[src/rtl/map_checkpoint_ctrl.sv]
// Branch checkpoint controller: captures rename-map snapshots per branch, frees them in order,
// and replays the mispredicted branch's snapshot to the map table. Optional stats: CKPT_STATS_EN.
module map_checkpoint_ctrl #(
  parameter  int ARCH_REGS = 64,
  parameter  int PHYS_REGS = 128,
  parameter  int NUM_CKPT  = 4,
  localparam int PW        = $clog2(PHYS_REGS),
  localparam int TAG_W     = $clog2(NUM_CKPT),
  localparam int CNT_W     = $clog2(NUM_CKPT + 1)
) (
  input  logic                          clock,
  input  logic                          reset,
  input  logic [ARCH_REGS-1:0][PW-1:0]  map_snapshot_i,
  input  logic                          br_alloc_i,
  output logic                          br_ready_o,
  output logic [TAG_W-1:0]              br_tag_o,
  input  logic                          resolve_valid_i,
  input  logic [TAG_W-1:0]              resolve_tag_i,
  input  logic                          resolve_mispred_i,
  input  logic                          flush_i,
  output logic                          restore_valid_o,
  output logic [ARCH_REGS-1:0][PW-1:0]  restore_data_o,
  output logic [CNT_W-1:0]              count_o,
  output logic                          stall_o
`ifdef CKPT_STATS_EN
  ,
  output logic [31:0]                   mispred_count_o,
  output logic [31:0]                   full_stall_cycles_o
`endif
);

  // Pointers carry an extra wrap bit so full and empty are distinguishable.
  logic [TAG_W:0]                 head_reg, head_next;
  logic [TAG_W:0]                 tail_reg, tail_next;
  logic [NUM_CKPT-1:0]            valid_reg, valid_next;
  logic [NUM_CKPT-1:0]            resolved_reg, resolved_next;
  logic                           restore_valid_reg;
  logic [ARCH_REGS-1:0][PW-1:0]   restore_data_reg;
  logic [ARCH_REGS-1:0][PW-1:0]   snap_mem [NUM_CKPT];

  logic [TAG_W-1:0] head_idx;
  logic [TAG_W-1:0] tail_idx;
  logic [TAG_W-1:0] mis_dist;
  logic             full;
  logic             res_hit;
  logic             mispred;
  logic             resolve_ok;
  logic             retire;
  logic             alloc_fire;

  assign head_idx = head_reg[TAG_W-1:0];
  assign tail_idx = tail_reg[TAG_W-1:0];
  assign full     = (head_idx == tail_idx) && (head_reg[TAG_W] != tail_reg[TAG_W]);

  assign br_ready_o      = !full;
  assign br_tag_o        = tail_idx;
  assign count_o         = CNT_W'(tail_reg - head_reg);
  assign restore_valid_o = restore_valid_reg;
  assign restore_data_o  = restore_data_reg;
  assign stall_o         = full || restore_valid_reg;

  // Resolves to slots that are not live are dropped entirely.
  assign res_hit    = resolve_valid_i && valid_reg[resolve_tag_i];
  assign mispred    = res_hit && resolve_mispred_i && !flush_i;
  assign resolve_ok = res_hit && !resolve_mispred_i && !flush_i;
  assign mis_dist   = resolve_tag_i - head_idx;

  // Head may still retire under a mispredict as long as it is not the squashed slot itself.
  assign retire     = valid_reg[head_idx] && resolved_reg[head_idx] && !flush_i &&
                      !(mispred && (resolve_tag_i == head_idx));
  assign alloc_fire = br_alloc_i && !full && !flush_i && !mispred;

  generate
    for (genvar gi = 0; gi < NUM_CKPT; gi++) begin : g_slot
      logic [TAG_W-1:0] age;
      logic             squash;
      logic             set_alloc;

      // age = position of this slot relative to the oldest live checkpoint
      assign age       = TAG_W'(gi) - head_idx;
      assign squash    = (mispred && (age >= mis_dist)) ||
                         (retire && (head_idx == TAG_W'(gi)));
      assign set_alloc = alloc_fire && (tail_idx == TAG_W'(gi));

      assign valid_next[gi]    = !flush_i && (set_alloc || (valid_reg[gi] && !squash));
      assign resolved_next[gi] = !flush_i && !set_alloc && !squash &&
                                 (resolved_reg[gi] ||
                                  (resolve_ok && (resolve_tag_i == TAG_W'(gi))));
    end
  endgenerate

  always_comb begin
    head_next = head_reg;
    tail_next = tail_reg;
    if (flush_i) begin
      head_next = '0;
      tail_next = '0;
    end else begin
      if (retire) begin
        head_next = head_reg + (TAG_W + 1)'(1);
      end
      if (mispred) begin
        tail_next = head_reg + {1'b0, mis_dist};
      end else if (alloc_fire) begin
        tail_next = tail_reg + (TAG_W + 1)'(1);
      end
    end
  end

  always_ff @(posedge clock or posedge reset) begin
    if (reset) begin
      head_reg          <= '0;
      tail_reg          <= '0;
      valid_reg         <= '0;
      resolved_reg      <= '0;
      restore_valid_reg <= 1'b0;
    end else begin
      head_reg          <= head_next;
      tail_reg          <= tail_next;
      valid_reg         <= valid_next;
      resolved_reg      <= resolved_next;
      restore_valid_reg <= mispred;
    end
  end

  // Snapshot storage has no reset so it maps onto block RAM.
  always_ff @(posedge clock) begin
    if (alloc_fire) begin
      snap_mem[tail_idx] <= map_snapshot_i;
    end
  end

  // Registered read port; the restored mapping persists until the next mispredict.
  always_ff @(posedge clock or posedge reset) begin
    if (reset) begin
      restore_data_reg <= '0;
    end else if (mispred) begin
      restore_data_reg <= snap_mem[resolve_tag_i];
    end
  end

`ifdef CKPT_STATS_EN
  logic [31:0] mispred_count_reg;
  logic [31:0] full_stall_reg;

  always_ff @(posedge clock or posedge reset) begin
    if (reset) begin
      mispred_count_reg <= '0;
      full_stall_reg    <= '0;
    end else begin
      if (mispred && (mispred_count_reg != 32'hFFFF_FFFF)) begin
        mispred_count_reg <= mispred_count_reg + 32'd1;
      end
      if (br_alloc_i && full && (full_stall_reg != 32'hFFFF_FFFF)) begin
        full_stall_reg <= full_stall_reg + 32'd1;
      end
    end
  end

  assign mispred_count_o     = mispred_count_reg;
  assign full_stall_cycles_o = full_stall_reg;
`endif

endmodule

[config.mk]
export PLATFORM = ihp-sg13g2
export DESIGN_NAME = map_checkpoint_ctrl
export DESIGN_NICKNAME = d
export VERILOG_FILES = /design/src/rtl/map_checkpoint_ctrl.sv
export SDC_FILE = /design/constraint.sdc
export NUM_CORES = 2
export LEC_CHECK = 0
export BUFFER_PORTS_ARGS = -buffer_cell sg13g2_buf_4
export CAP_MARGIN = 25
export CORE_MARGIN = 24
export CORE_UTILIZATION = 47
export CTS_BUF_LIST = sg13g2_buf_4 sg13g2_buf_8
export CTS_CLUSTER_SIZE = 6
export DETAILED_ROUTE_END_ITERATION = 7
export PLACE_DENSITY = 0.68
export SYNTH_ARGS = -nofsm -noshare
export SYNTH_HDL_FRONTEND = slang
export SYNTH_SLANG_ARGS = --single-unit
export TNS_END_PERCENT = 30
[constraint.sdc]
create_clock -name clock -period 19.3 [get_ports clock]
set_clock_uncertainty 0.05 [all_clocks]
set_input_delay 3.86 -clock clock [delete_from_list [all_inputs] [get_ports clock]]
set_output_delay 3.86 -clock clock [all_outputs]
set_load 0.02 [all_outputs]
==> results.md <==
* Status: complete, but fails checks
* Failing checks: fanout limit
* Vias at 53100
* Router iterations before antenna repair at 4
* DR WL Metal4 at around 3400 µm
* Fmax at 118 MHz
* Post_cts resized at 0
* Global-route wire length before repair at just over 500000 µm
* Clock slew at reported path FFs at approximately 0.03 ns
* Worst-margin pin slew at about 0.74 ns
* H-tree depth at 6
* Setup tns final at 0 ns
* CTS tree: built
* Final setup margin at 10.81 ns
* ANT cells at 0
* Peak VDD IR at about 0.0017 V
* Post-Synthesis Cells at 5458
* Sequential share of the synthesized area at between 60% and 70%
* Setup WS pre-CTS at about 10 ns
* Prevailing post-synth register cell: dfrbpq_1
* Mapped Area at roughly 180000 µm²
* Port Buffers at a little over 900
* Final period utilization at between 40 and 50%
* Worst Hold Class: reg2reg
* DRT antenna net count at 0
* R2r startpoint: tail_reg[0]
* Post-synth top area share at between 60% and 70%
* DRC Markers at 0
* Core area at between 300000 and 400000 µm²
* Layout Nets at between 9000 and 10000
* Detailed Route Iter0 Violations at approximately 2000
* Fin. Hold Viols at 0
* Most frequent cell after synthesis: dfrbpq_1
* Tapcells at 0
* Area delta synth->final at 19.8%
* RePlAce Congestion at 0.579
* Multi-input logic area at about 60000 µm²
* Synth warnings at 1
* Max clock buf depth at 4
* Dpl hpwl at between 200000 and 300000 µm
* Power Density at 67.3 nW/µm²
* Biggest register: snap_mem
* FF/Latch Area at ~110000 µm²
* Total grt overflow at 0
* Startpoint types: input port
* Avg Inst Size Synth at about 32 µm²
* CTS hold repair buffers at 0
* CP Capture Type: flop
* Largest net degree at the start of global routing at 17
* WL Metal2 at ~190000 µm
* CTS root buffer: buf_8
* Worst Setup SP: resolve_tag_i[0]
* Routed Metal3 length at around 160000 µm
* Max-fanout violation count at 1
* HP Start: snap_mem[1][165]
* Leakage power at approximately 12 µW
* Maximum Capacitance Violations at 0
* Count of cell types in the netlist at 34
* Critical-path maximum fanout at 8
* Initial antenna violation count at 0
* Top post-synthesis cells by count: dfrbpq_1 (2255), mux2_1 (2242), mux4_1 (448), buf_8 (191), buf_1 (106)
* Required time worst endpoint at 19.67 ns
* Die Ht at approximately 660 µm
* Layout cell share with drive strength beyond 1 at 15.7%
* Die W at approximately 660 µm
* Relative slew margins at 70.5%
* Clock Sinks at approximately 2300
* CTS Buf Count at ~460
* Fill count at about 18000
* Post-synth top area cell: dfrbpq_1
* I/O pin count at 912
* Total Routing Usage GR at between 10% and 20%
* Vias per inst at around 6
* RSZ-0062 raised after global routing: no
* Total die area at approximately 440000 µm²
* Vias in the first global route at around 60000
* Final wirelength at 351000 µm
* Max Slew Vio Count at 0
* Seq cells post-synth at about 2300
* Crit path DAT at roughly 9 ns
* Area contributors post-synth: dfrbpq_1 (63%), mux2_1 (23%), mux4_1 (9.7%)
* Final setup fails at 0
* Starting Density at 47.3%
* Final Critical Period at about 8.5 ns
* Post-layout util at between 50% and 60%
* Worst skew pair latency at between 0.5 and 0.6 ns
* WS Path Type: in2reg
* # rows at between 150 and 200
* Largest register FFs at ~1800
* Setup bufs post-CTS at 0
* Routed len/inst at ~40 µm
layout by cell type (no fill, tap or decap):
| cell | synthesis | final |
|---|---|---|
| a21o_1 | 8 | 8 |
| a21oi_1 | 7 | 7 |
| a221oi_1 | 6 | 6 |
| a22oi_1 | 1 | 1 |
| and2_1 | 5 | 5 |
| and3_1 | 3 | 3 |
| and4_1 | 3 | 3 |
| buf_1 | 106 | 592 |
| buf_4 | 8 | 911 |
| buf_8 | 191 | 465 |
| dfrbpq_1 | 2255 | 2255 |
| inv_1 | 10 | 11 |
| mux2_1 | 2242 | 2242 |
| mux2_2 | 1 | 1 |
| mux4_1 | 448 | 448 |
| nand2_1 | 14 | 14 |
| nand2_2 | 2 | 2 |
| nand2b_1 | 5 | 5 |
| nand3_1 | 5 | 5 |
| nand3b_1 | 3 | 3 |
| nand4_1 | 3 | 3 |
| nor2_1 | 4 | 4 |
| nor2b_1 | 5 | 5 |
| nor3_1 | 7 | 7 |
| nor4_1 | 2 | 2 |
| nor4_2 | 4 | 4 |
| o21ai_1 | 12 | 12 |
| or2_1 | 1 | 1 |
| or4_1 | 4 | 4 |
| tiehi | 1 | 1792 |
| xnor2_1 | 5 | 5 |
| xor2_1 | 2 | 2 |
power by group:
part	switching, µW	total, µW	internal (µW)
Sequential	594	9030	8440
Combinational	778	2130	1350
Clock	1250	3030	1770
Total	2630	14200	11600
layer usage:
layer	global-route usage, %	vias up	part of all wire (%)
Metal1	-	27700	-
Metal2	24.5	25000	55
Metal3	16.4	374	44
Metal4	0.0797	4	0.96
Metal5	0	-	0.0017
kinds of logic after synthesis:
kind of cell              count (synthesis)  share of synthesized area (%)
muxes                                  2691                           32.8
xor gates and xnor gates                  7                         0.0577
DFF                                    2255                           62.7
buffers and inverters                   400                           3.82
AOI/OAI and AO/OA                        34                          0.211
other                                     1                        0.00412
and+or+nand+nor                          70                          0.412
through the flow:
stage | hold slack [ns] | instance area [µm²] | total power (µW) | std cells
2_1_floorplan | 0.249 | 189000 | 10300 | 7249
3_3_place_gp | 0.258 | 200000 | 11200 | 8362
3_5_place_dp | 0.259 | 200000 | 11200 | 8362
4_1_cts | 0.268 | 211000 | 14200 | 8828
5_1_grt | 0.272 | 211000 | 14700 | 8828
6_report | 0.264 | 211000 | 14200 | 8828
final timing paths:
kind | endpoint | slack, ns | cells after the start
worst max-delay path | restore_data_o[430] | 10.81 | 16
worst min-delay path | snap_mem[1][165] | 0.26 | 1
worst max register to register | snap_mem[1][261] | 15.05 | 13
worst min register to register | snap_mem[1][165] | 0.26 | 1
max in group asynchronous | restore_data_o[335] | 12.89 | 11
min in group asynchronous | restore_data_o[224] | 3.75 | 2
area by class of cell:
| cell class | instances | area share, % |
|---|---|---|
| clock buffers | 465 | 5.20 |
| repair buffers | 1503 | 8.30 |
| multi-input cells | 2802 | 27.9 |
| inverters | 10 | 0.0258 |
| tie cells | 1792 | 6.16 |
| clock inverters | 1 | 0.00258 |
| flip-flops and latches | 2255 | 52.4 |
critical path, cell delays in order:
cell and delay, ns:
buf_4 0.09, buf_1 0.21, buf_1 0.34, buf_1 0.37, buf_1 0.37, buf_1 0.33, buf_1 0.39, buf_1 0.31
buf_1 0.31, buf_1 0.35, buf_1 0.39, buf_1 0.34, buf_1 0.33, buf_1 0.39, mux4_1 0.32, mux2_1 0.12
Note: power is estimated with default switching activity, not from simulation.
